--- config.mk ---
export PLATFORM = asap7
export DESIGN_NAME = gate_arbiter
export DESIGN_NICKNAME = d
export VERILOG_FILES = /design/src/rtl/gate_arb_pkg.sv /design/src/rtl/gate_unit.sv /design/src/rtl/gate_arbiter.sv
export SDC_FILE = /design/constraint.sdc
export NUM_CORES = 1
export LEC_CHECK = 0
export ABC_AREA = 1
export BUFFER_PORTS_ARGS = -buffer_cell BUFx2_ASAP7_75t_R
export CORE_MARGIN = 1
export CORE_UTILIZATION = 30
export CORNER = WC
export CTS_BUF_LIST = BUFx8_ASAP7_75t_R
export CTS_CLUSTER_DIAMETER = 40
export DETAILED_ROUTE_END_ITERATION = 16
export MAX_ROUTING_LAYER = M5
export SLEW_MARGIN = 20
export SYNTH_ARGS = -nofsm -noshare
export SYNTH_HDL_FRONTEND = slang
export SYNTH_HIERARCHICAL = 1
export SYNTH_MINIMUM_KEEP_SIZE = 0
export SYNTH_SLANG_ARGS = --single-unit
--- constraint.sdc ---
# times in ps, capacitances in fF
create_clock -name clk -period 390 [get_ports clk]
set_input_delay 58.5 -clock clk [delete_from_list [all_inputs] [get_ports clk]]
set_output_delay 58.5 -clock clk [all_outputs]
set_load 3 [all_outputs]
--- src/rtl/gate_arb_pkg.sv ---
// Shared definitions for the two-requester gate arbiter: operation encodings
// and the controller state type.
package gate_arb_pkg;

  typedef enum logic [2:0] {
    OP_NOT  = 3'd0,
    OP_AND  = 3'd1,
    OP_OR   = 3'd2,
    OP_NAND = 3'd3,
    OP_NOR  = 3'd4,
    OP_XOR  = 3'd5,
    OP_XNOR = 3'd6,
    OP_ILL  = 3'd7
  } op_e;

  typedef enum logic [1:0] {
    ST_IDLE = 2'd0,
    ST_EXEC = 2'd1,
    ST_RESP = 2'd2
  } state_e;

endpackage

--- src/rtl/gate_unit.sv ---
// Combinational single-bit logic unit; the one reserved encoding yields y=0
// with err raised.
module gate_unit
  import gate_arb_pkg::*;
(
  input  op_e  op,
  input  logic a,
  input  logic b,
  output logic y,
  output logic err
);

  // NOTE: defaults first so no path through the case leaves y/err unassigned,
  // which would otherwise infer a latch.
  always_comb begin
    y   = 1'b0;
    err = 1'b0;
    case (op)
      OP_NOT:  y = ~a;
      OP_AND:  y = a & b;
      OP_OR:   y = a | b;
      OP_NAND: y = ~(a & b);
      OP_NOR:  y = ~(a | b);
      OP_XOR:  y = a ^ b;
      OP_XNOR: y = ~(a ^ b);
      default: err = 1'b1;
    endcase
  end

endmodule

--- src/rtl/gate_arbiter.sv ---
// Round-robin arbiter in front of one shared gate_unit: grant, evaluate the
// latched operands, then hold the response until the consumer takes it.
module gate_arbiter
  import gate_arb_pkg::*;
#(
  parameter int CNT_W = 8
) (
  input  logic             clk,
  input  logic             rst,
  input  logic [1:0]       req,
  input  logic [2:0]       op0,
  input  logic [2:0]       op1,
  input  logic             a0,
  input  logic             b0,
  input  logic             a1,
  input  logic             b1,
  output logic [1:0]       gnt,
  output logic             rsp_valid,
  input  logic             rsp_ready,
  output logic             rsp_id,
  output logic             rsp_y,
  output logic             rsp_err,
  output logic             busy,
  output logic [CNT_W-1:0] txn_count
);

  state_e           state_q, state_d;
  logic             last_q, last_d;
  op_e              op_q, op_d;
  logic             a_q, a_d, b_q, b_d;
  logic [1:0]       gnt_q, gnt_d;
  logic             rsp_valid_q, rsp_valid_d;
  logic             rsp_id_q, rsp_id_d;
  logic             rsp_y_q, rsp_y_d;
  logic             rsp_err_q, rsp_err_d;
  logic             busy_q, busy_d;
  logic [CNT_W-1:0] cnt_q, cnt_d;

  logic win;
  logic unit_y, unit_err;

  // On contention the requester that was not granted last wins.
  assign win = (req == 2'b11) ? ~last_q : req[1];

  gate_unit u_gate_unit (
    .op  (op_q),
    .a   (a_q),
    .b   (b_q),
    .y   (unit_y),
    .err (unit_err)
  );

  always_comb begin
    state_d     = state_q;
    last_d      = last_q;
    op_d        = op_q;
    a_d         = a_q;
    b_d         = b_q;
    gnt_d       = 2'b00;
    rsp_valid_d = rsp_valid_q;
    rsp_id_d    = rsp_id_q;
    rsp_y_d     = rsp_y_q;
    rsp_err_d   = rsp_err_q;
    cnt_d       = cnt_q;

    case (state_q)
      ST_IDLE: begin
        if (req != 2'b00) begin
          state_d = ST_EXEC;
          last_d  = win;
          gnt_d   = win ? 2'b10 : 2'b01;
          op_d    = op_e'(win ? op1 : op0);
          a_d     = win ? a1 : a0;
          b_d     = win ? b1 : b0;
        end
      end
      ST_EXEC: begin
        // last_q already names the owner; it was updated with the grant.
        rsp_valid_d = 1'b1;
        rsp_id_d    = last_q;
        rsp_y_d     = unit_y;
        rsp_err_d   = unit_err;
        state_d     = ST_RESP;
      end
      ST_RESP: begin
        if (rsp_ready) begin
          rsp_valid_d = 1'b0;
          cnt_d       = cnt_q + CNT_W'(1);
          state_d     = ST_IDLE;
        end
      end
      default: state_d = ST_IDLE;
    endcase

    busy_d = (state_d != ST_IDLE);
  end

  // NOTE: state registers use non-blocking assignments so every flop samples
  // the pre-edge value of every other flop, independent of statement order.
  always_ff @(posedge clk) begin
    if (rst) begin
      state_q     <= ST_IDLE;
      last_q      <= 1'b1;
      op_q        <= OP_NOT;
      a_q         <= 1'b0;
      b_q         <= 1'b0;
      gnt_q       <= 2'b00;
      rsp_valid_q <= 1'b0;
      rsp_id_q    <= 1'b0;
      rsp_y_q     <= 1'b0;
      rsp_err_q   <= 1'b0;
      busy_q      <= 1'b0;
      cnt_q       <= '0;
    end else begin
      state_q     <= state_d;
      last_q      <= last_d;
      op_q        <= op_d;
      a_q         <= a_d;
      b_q         <= b_d;
      gnt_q       <= gnt_d;
      rsp_valid_q <= rsp_valid_d;
      rsp_id_q    <= rsp_id_d;
      rsp_y_q     <= rsp_y_d;
      rsp_err_q   <= rsp_err_d;
      busy_q      <= busy_d;
      cnt_q       <= cnt_d;
    end
  end

  assign gnt       = gnt_q;
  assign rsp_valid = rsp_valid_q;
  assign rsp_id    = rsp_id_q;
  assign rsp_y     = rsp_y_q;
  assign rsp_err   = rsp_err_q;
  assign busy      = busy_q;
  assign txn_count = cnt_q;

endmodule
### After elaboration in Yosys (flattened, before gate mapping)

Index checks and enable logic that the tools add are counted.
Widths: inputs -> output; s select.

* register bits: 23
* logic and storage cells: 55
* output and inout bits: 15
* input port bits: 15

* reductions and logical operators: 10
* multiplexer cells: 12
* bitwise logic cells: 10
* add/subtract/negate cells: 1
* equal/unequal tests: 10

Operators with widths (count)
* $eq 3x3->1 const B: 3
* $add 8x1->8 const B: 1
* $not 1->1: 7
* $pmux 1 s7: 1
* $reduce_or 7->1: 1
* $eq 3x2->1 const B: 2
* $mux 2: 3
* $pmux 2 s3: 1
* $reduce_and 2->1: 3
* $reduce_bool 2->1: 3
* $mux 1: 5
* $eq 2x2->1 const B: 2
* $eq 3x1->1 const B: 1
* $logic_not 3->1: 1
* $mux 3: 1
* $reduce_or 3->1: 1
* $eq 2x1->1 const B: 1
* $logic_not 2->1: 1
* $ne 2x2->1 const B: 1
* $pmux 1 s2: 1
* $and 1x1->1: 1
* $or 1x1->1: 1
* $xor 1x1->1: 1

### Depth between registers and ports, before layout

Gate-level depths: netlist of run 1.

* depth after elaboration: 4
* depth in mapped cells: 8
* depth with buffers taken out: 8

### By module

Netlist of run 1, hierarchy kept.

By module, submodules not included
* gate_arbiter: times used 1, area each 16.577 µm², cells each 136, sequential area each 6.707 µm²
* gate_unit: times used 1, area each 2.624 µm², cells each 24, sequential area each 0.000 µm²

### Worst setup path after synthesis of run 1

Ideal clock, no wire load.

* path type: register to register
* start point: register op_q[0]
* end point: register rsp_y_q, in the netlist rsp_y
* data required time: 361.7 ps
* slack: 83.2 ps
* setup time: 28.3 ps
* path buffers: 0
* cell stages (with the launch flop): 9
* clock period less this slack: 306.8 ps
* arrival: 278.5 ps
* cell sequence: DFFHQNx1 > INVx1 > INVx3 > NOR2x2 > NAND2x1 > OAI21x1 > NOR2x2 > NAND2x2 > OA21x2

* cells in the longest elaborated chain, start to end: 2
* elaborated cells between the ends (all ways): 8
* those cells by class: eq/ne: 6; mux: 1; reduce/logical: 1

RTL lines
* start: declaration: line gate_arbiter.sv:29 `op_e op_q, op_d;`
* start signal: assignment: line gate_arbiter.sv:117 `op_q <= op_d;`
* $eq 3x3->1, or another cell as far along: line gate_unit.sv:18 `case (op)`
* $pmux 1 s7 *: line gate_unit.sv:18
* net unit_y: line gate_arbiter.sv:40 `logic unit_y, unit_err;`
* end signal: assignment: line gate_arbiter.sv:123 `rsp_y_q <= rsp_y_d;`
* end: declaration: line gate_arbiter.sv:34 `logic rsp_y_q, rsp_y_d;`

Mark *: on every way through the listed nets, which the timed path passes. The rest lies on a longest branch.
A chain may end at the register's enable or synchronous reset.

### Final worst setup path of run 1

* start point: register op_q[1]
* end point: register rsp_y_q, in the netlist rsp_y

Same word-level chain as after synthesis.

==> summary.txt, run 1 <==
Run status
  – Outcome: completed

Place
  – PortBufs: 29
  – Placed Instance Area: 22.6 um^2
  – GPL Wtd Cong: about 0.52
  – Dpl ws: just under 70 ps
  – Placed wire-length estimate: between 200 and 250 um
  – Placed cells: approximately 240

Synth
  – Share of the synthesized area in the top cell type: 0.349
  – Area of the mapped netlist: ~19 um^2
  – Dominant cell type by area after synthesis: DFFHQNx1
  – Proportion of synthesized chip area in sequential cells: 0.349
  – Synthesized area per cell: 0.120 um^2
  – Unique masters post-synth: 24
  – Synthesized Nets: about 180
  – Synth area leaders: DFFHQNx1, INVx1, NAND2x1
  – Syn Inst Count: 160
  – Yosys synthesis warning count: 33
  – FF+latch count, synth: 23

Critical path
  – Critical path class: reg -> reg
  – Worst EP arrival: 384 ps
  – R2R setup slack: between 60 and 70 ps
  – Critical Path Source Type: flop
  – CP Cell Sequence: INVx1, NOR2x1, NAND3x1, OAI21x1, NOR2x2, NAND2x2, OA21x2
  – Max Fanout on Critical Path: 7
  – CP max stage delay: just over 80 ps
  – Critical path required time: roughly 450 ps
  – Reg-to-reg critical path endpoint: rsp_y$_SDFFE_PP0P_
  – Crit path capture type: flop
  – Worst Reg2Reg Path Length in Cells: 7
  – Crit Reg-Reg Startpoint: op_q[1]$_SDFFE_PP0P_
  – Slowest CP cell: DFFHQNx1

Worst hold path
  – Hold path depth: 3
  – Hold path startpoint: op0[0]
  – Endpoint, Worst Hold: op_q[0]$_SDFFE_PP0P_
  – Hold Crit Class: in -> reg

Route
  – Highest metal used: M5
  – Pre-antenna DRT Iters: 2
  – First DRT Iteration DRCs: 8
  – Detail Route M4 WL: 19 um
  – DRC violations left: 0
  – Via density: 4.94
  – Vias: roughly 1200
  – Routed WL per cell: around 1.2 um
  – Antenna Violating Nets Remaining: 0
  – WL M3: between 100 and 150 um
  – WL final: 295 um
  – M2 wire length: roughly 130 um

Clock network
  – CTS sink cnt: 23
  – # H-tree levels: 1
  – Hold buffers post-CTS: 0
  – Clock Pin Slew Worst Setup and Hold Paths: ~24 ps
  – CTS root buf: BUFx8
  – CTS Buf Count: 3
  – Post-CTS resize count: 0
  – Max Buffers Root-to-Sink: 2
  – Clock Latency Late Sink: roughly 65 ps
  – Postcts setup bufs: 0
  – CTS tree: built

Cells and area
  – Register Area: ~6.7 um^2
  – # fillers: 329
  – Design area: between 20 and 25 um^2
  – Final cell count without fillers: between 200 and 250
  – # nets final: around 210
  – Area occupied by multi-input gates: a little over 10 um^2
  – Diode count: 0
  – Syn-to-layout area delta: 21.0%
  – Most frequent cells in the layout: INVx1, BUFx2, DFFHQNx1, NOR2x1, NAND2x1
  – Fraction of layout cells with a size suffix above 1: 0.337
  – Most common cell after layout, fill and taps aside: INVx1

Floorplan
  – I/O pins: 30
  – DIE AREA: ~100 um^2
  – Initial Util: 0.309
  – Die H: roughly 10 um
  – FP Rows: 29
  – CORE AREA: 62.2 um^2
  – Horiz. Die Dim: 10 um

Power
  – Maximum VDD drop: 1.38 mV
  – Cell area power density: just under 6000 nW/um^2
  – Reported leakage power: approximately 260 nW
  – Overall power: 0.136 mW

STA
  – Fmax: between 3000 and 4000 MHz
  – Worst setup slack after layout: roughly 69 ps
  – Worst slew margin: 0.510
  – Tcrit/Tclk final: 0.823
  – Clock Skew: between 2 and 3 ps
  – Setup_tns: 0 ps
  – Final hold violations: 0
  – Slew of the pin with the lowest slew margin: roughly 160 ps
  – Final Max Tran Viols: 0
  – Final min period: approximately 320 ps
  – Final Setup Violations: 0
  – RSZ-0062 raised after global routing: no

Global route
  – Largest net degree at the start of global routing: 14
  – Number of global-route vias before repair: roughly 1200
  – First-pass GRT wire length: between 500 and 600 um
  – Gr usage total: 0.0511
  – Global route overflow: 0

Run
  – Max cap viols: 0
worst max-delay path: cells and delay by family, from the launching register on:
kind	cells	cell delay, ps
buffers and inverters	1	63
AO/OA/AOI/OAI	2	65
flip-flops	1	81
AND/OR/NAND/NOR	4	110
synthesized netlist by cell type:
master,count
OA21x2,6
INVx2,5
AND2x4,1
NOR3x1,3
NAND3x1,3
OAI21x1,8
XOR2x1,1
OR3x1,1
INVx1,31
NAND2x2,2
AND3x1,6
AND2x2,8
AOI21x1,10
AO21x1,8
NAND3x2,1
OAI22x1,1
NOR2x1,15
DFFHQNx1,23
AOI211x1,1
INVx3,2
NOR2x2,5
BUFx6f,2
BUFx2,2
NAND2x1,15
registers in the layout, indices dropped and copies added (netlist names):
signal	flops
txn_count	8
op_q	3
gnt	2
state_q	2
a_q	1
b_q	1
busy	1
last_q	1
rsp_err	1
rsp_id	1
rsp_valid	1
rsp_y	1
how the worst max path moves through the flow:
| stage | startpoint | end | slack, ps |
|---|---|---|---|
| 2_1_floorplan | op_q[0]$_SDFFE_PP0P_ | rsp_y$_SDFFE_PP0P_ | 83 |
| 3_3_place_gp | op_q[1]$_SDFFE_PP0P_ | rsp_y$_SDFFE_PP0P_ | 71 |
| 3_5_place_dp | op_q[1]$_SDFFE_PP0P_ | rsp_y$_SDFFE_PP0P_ | 68 |
| 5_1_grt | op_q[1]$_SDFFE_PP0P_ | rsp_y$_SDFFE_PP0P_ | 55 |
| 6_report | op_q[1]$_SDFFE_PP0P_ | rsp_y$_SDFFE_PP0P_ | 69 |
| 4_1_cts | op_q[1]$_SDFFE_PP0P_ | rsp_y$_SDFFE_PP0P_ | 67 |
final cells by class:
class                           count  share of cell area
Clock inverter                      1             0.00251
Tap cell                           58              0.0728
Sequential cell                    23               0.289
Timing Repair Buffer               30              0.0942
Clock buffer                        3              0.0226
Inverter                           38              0.0772
Multi-Input combinational cell     95               0.442
report_power, final:
part / internal (mW) / switching, mW
sequential: 0.0606 / 0.00230
clock: 0.0211 / 0.0176
combinational: 0.0140 / 0.0202
routing by layer:
metal | vias to the layer above | GRT usage
M1 | 544 | -
M2 | 609 | 0.0933
M3 | 50 | 0.0676
M4 | 22 | 0.0107
M5 | 0 | 0.0214
M6 | 0 | -
M7 | - | -
cells by family (layout without fill, tap and decap cells):
logic type      count (synthesis)  in the layout  share of synthesized area
simple gates                   60             60                      0.331
compound gates                 34             34                      0.194
flops                          23             23                      0.349
buf+inv                        42             72                      0.116
xor+xnor                        1              1                    0.00911
through the flow:
step / utilization / hold WS (ps)
final: 0.374 / 30.4
after global routing: 0.374 / 31.0
after CTS: 0.374 / 30.1
after detailed placement: 0.364 / 80.3
after global placement: 0.364 / 78.3
after floorplan: - / 71.7
Note: power is estimated with default switching activity, not from simulation.
==> inputs of run 2 (changes only) <==
- clock period: 390 -> 300 ps (I/O delays scaled with it)
==> run 2 against run 1 <==
  * Core utilization grew 2.1 points
  * Flip-flop and latch count is the same
  * Worst setup slack got worse by 63 ps
  * Combinational power grew 47%
  * Worst hold slack worse by 14 ps
  * Total power grew 34%
  * Sequential power up 30%
  * Critical path depth is 2 lower
  * Register-to-register slack got worse by 63 ps
  * Final cell count increased by 6.0%
  * Largest power group unchanged
  * Clock power is 29% higher
  * Count of clock-buffer cells in the layout is the same
==> summary.txt, run 2 (synthesis gave the netlist of run 1 again) <==
STA
  – RSZ-0062 raised after global routing: yes
  – Clock Skew: 2.90 ps (+0.167 ps)
  – Final Max Tran Viols: 0 (unchanged)
  – Fmax: 3400 MHz (+9.0%)
  – Worst slew margin: 0.525 (+0.0148)
  – Tcrit/Tclk final: 0.981 (+0.158)
  – Final min period: 294 ps (-26.6 ps)
  – Final hold violations: 0 (unchanged)
  – Final Setup Violations: 0 (unchanged)
  – Slew of the pin with the lowest slew margin: 152 ps (-4.73 ps)
  – Worst setup slack after layout: 5.68 ps (-63.4 ps)

Run status
  – Outcome: completed

Cells and area
  – Fraction of layout cells with a size suffix above 1: 0.405 (+0.0680)
  – Most frequent cells in the layout: BUFx2, INVx1, DFFHQNx1, NOR2x1, NAND2x1
  – Most common cell after layout, fill and taps aside: BUFx2
  – Diode count: 0 (unchanged)
  – Syn-to-layout area delta: 27.7%
  – Max reg flops: 8 (unchanged)
  – # fillers: 322 (-2.1%)
  – # nets final: 221 (+7.3%)

Critical path
  – Worst EP arrival: 341 ps (-43 ps)
  – Crit Reg-Reg Startpoint: state_q[0]$_SDFF_PP0_
  – Max Fanout on Critical Path: 7 (unchanged)
  – R2R setup slack: 6 ps (-63 ps)
  – Crit path capture type: flop
  – Worst Reg2Reg Path Length in Cells: 5 (-2)
  – Critical Path Source Type: flop
  – Reg-to-reg critical path endpoint: txn_count[1]$_SDFFE_PP0P_
  – Critical path class: reg -> reg
  – Critical path required time: 347 ps (-106 ps)

Route
  – Vias: 1273 (+3.9%)
  – Via density: 4.84 (-2.0%)
  – Routed WL per cell: 1.13 um (-4.7%)
  – First DRT Iteration DRCs: 15 (+7)
  – Pre-antenna DRT Iters: 2 (unchanged)
  – DRC violations left: 0 (unchanged)
  – Antenna Violating Nets Remaining: 0 (unchanged)
  – WL final: 298 um (+1.0%)

Worst hold path
  – Hold Crit Class: in -> reg
  – Hold path startpoint: op0[0]
  – Hold path depth: 3 (unchanged)
  – Endpoint, Worst Hold: op_q[0]$_SDFFE_PP0P_

Place
  – Dpl ws: -2.18 ps (-69.9 ps)
  – Placed wire-length estimate: 251 um (+5.3%)
  – PortBufs: 29 (unchanged)
  – GPL Wtd Cong: 0.517 (-0.27%)

Clock network
  – Max Buffers Root-to-Sink: 2 (unchanged)
  – CTS root buf: BUFx8
  – CTS tree: built
  – CTS Buf Count: 3 (unchanged)
  – CTS sink cnt: 23 (unchanged)
  – # H-tree levels: 1 (unchanged)
  – Postcts setup bufs: 0 (unchanged)
  – Clock Pin Slew Worst Setup and Hold Paths: 25 ps (about the same)
  – Clock Latency Late Sink: 64 ps (about the same)

Power
  – Overall power: 0.182 mW (+34%)
  – Cell area power density: 7420 nW/um^2 (+27%)
  – Reported leakage power: 290 nW (+11%)
  – Maximum VDD drop: 2.43 mV (+76%)

Floorplan
  – Initial Util: 0.309 (unchanged)
  – DIE AREA: 100 um^2 (unchanged)
  – Die H: 10 um (unchanged)
  – FP Rows: 29 (unchanged)
  – I/O pins: 30 (unchanged)
  – CORE AREA: 62.2 um^2 (unchanged)
  – Horiz. Die Dim: 10 um (unchanged)

Global route
  – Gr usage total: 0.0521 (+0.00103)
  – First-pass GRT wire length: 519 um (+3.0%)
  – Number of global-route vias before repair: 1244 (+3.6%)
  – Largest net degree at the start of global routing: 14 (unchanged)
  – Global route overflow: 0 (unchanged)

Run
  – Max cap viols: 0 (unchanged)
## run 2: worst max-delay path by stage
stage | start | to | slack, ps | cells past startpoint
after floorplan | state_q[0]$_SDFF_PP0_ | txn_count[7]$_SDFFE_PP0P_ | -0.07 | 4
after global placement | op_q[1]$_SDFFE_PP0P_ | rsp_y$_SDFFE_PP0P_ | 0.1 | 8
after detailed placement | op_q[1]$_SDFFE_PP0P_ | rsp_y$_SDFFE_PP0P_ | -2 | 8
after CTS | op_q[1]$_SDFFE_PP0P_ | rsp_y$_SDFFE_PP0P_ | 2 | 8
after global routing | state_q[0]$_SDFF_PP0_ | txn_count[1]$_SDFFE_PP0P_ | -4 | 5
final | state_q[0]$_SDFF_PP0_ | txn_count[1]$_SDFFE_PP0P_ | 6 | 5
## run 2: layer usage
| layer | GRT usage | part of all wire | wire [um] | vias up |
|---|---|---|---|---|
| M4 | 0.00904 | 0.034 | 10 | 20 |
| M3 | 0.0739 | 0.46 | 136 | 40 |
| M5 | 0.0189 | 0.040 | 12 | 0 |
| M2 | 0.0936 | 0.46 | 138 | 638 |
| M1 | - | - | - | 575 |
| M7 | - | 0 | 0 | - |
| M6 | - | 0 | 0 | 0 |
## run 2: through the flow
step	hold slack, ps	setup TNS [ps]	area [um^2]	instances	utilization
after floorplan	58.2	-0.0689	19.2	160	-
after global placement	78.7	0	23.9	259	0.384
after detailed placement	78.9	-2.18	23.9	259	0.384
after CTS	16.5	0	24.5	263	0.393
after global routing	18.2	-8.75	24.5	263	0.395
final	16.9	0	24.5	263	0.395
## run 2: area by class of cell
class / count / area [um^2] / share of cell area
Clock buffer: 3 / 0.525 / 0.0214
Clock inverter: 1 / 0.0583 / 0.00238
Tap cell: 58 / 1.69 / 0.0690
Inverter: 38 / 1.85 / 0.0755
Sequential cell: 23 / 6.71 / 0.273
Timing Repair Buffer: 45 / 3.43 / 0.140
Multi-Input combinational cell: 95 / 10.3 / 0.419
## run 2: critical path, cell delays in order (launching register included)
cell	delay, ps
DFFHQNx1	111
NAND3x2	66
INVx2	26
NAND2x1	29
NAND2x1	21
AOI21x1	22
## run 2: power by group
part           total (mW)  internal (mW)  switching [mW]
clock network      0.0498         0.0274          0.0224
registers          0.0816         0.0788         0.00277
logic              0.0505         0.0224          0.0279
## run 2: what timing repair did
action,in CTS,in global routing
setup endpoints to repair,0,6
gates resized for setup,0,5
hold buffers,0,0
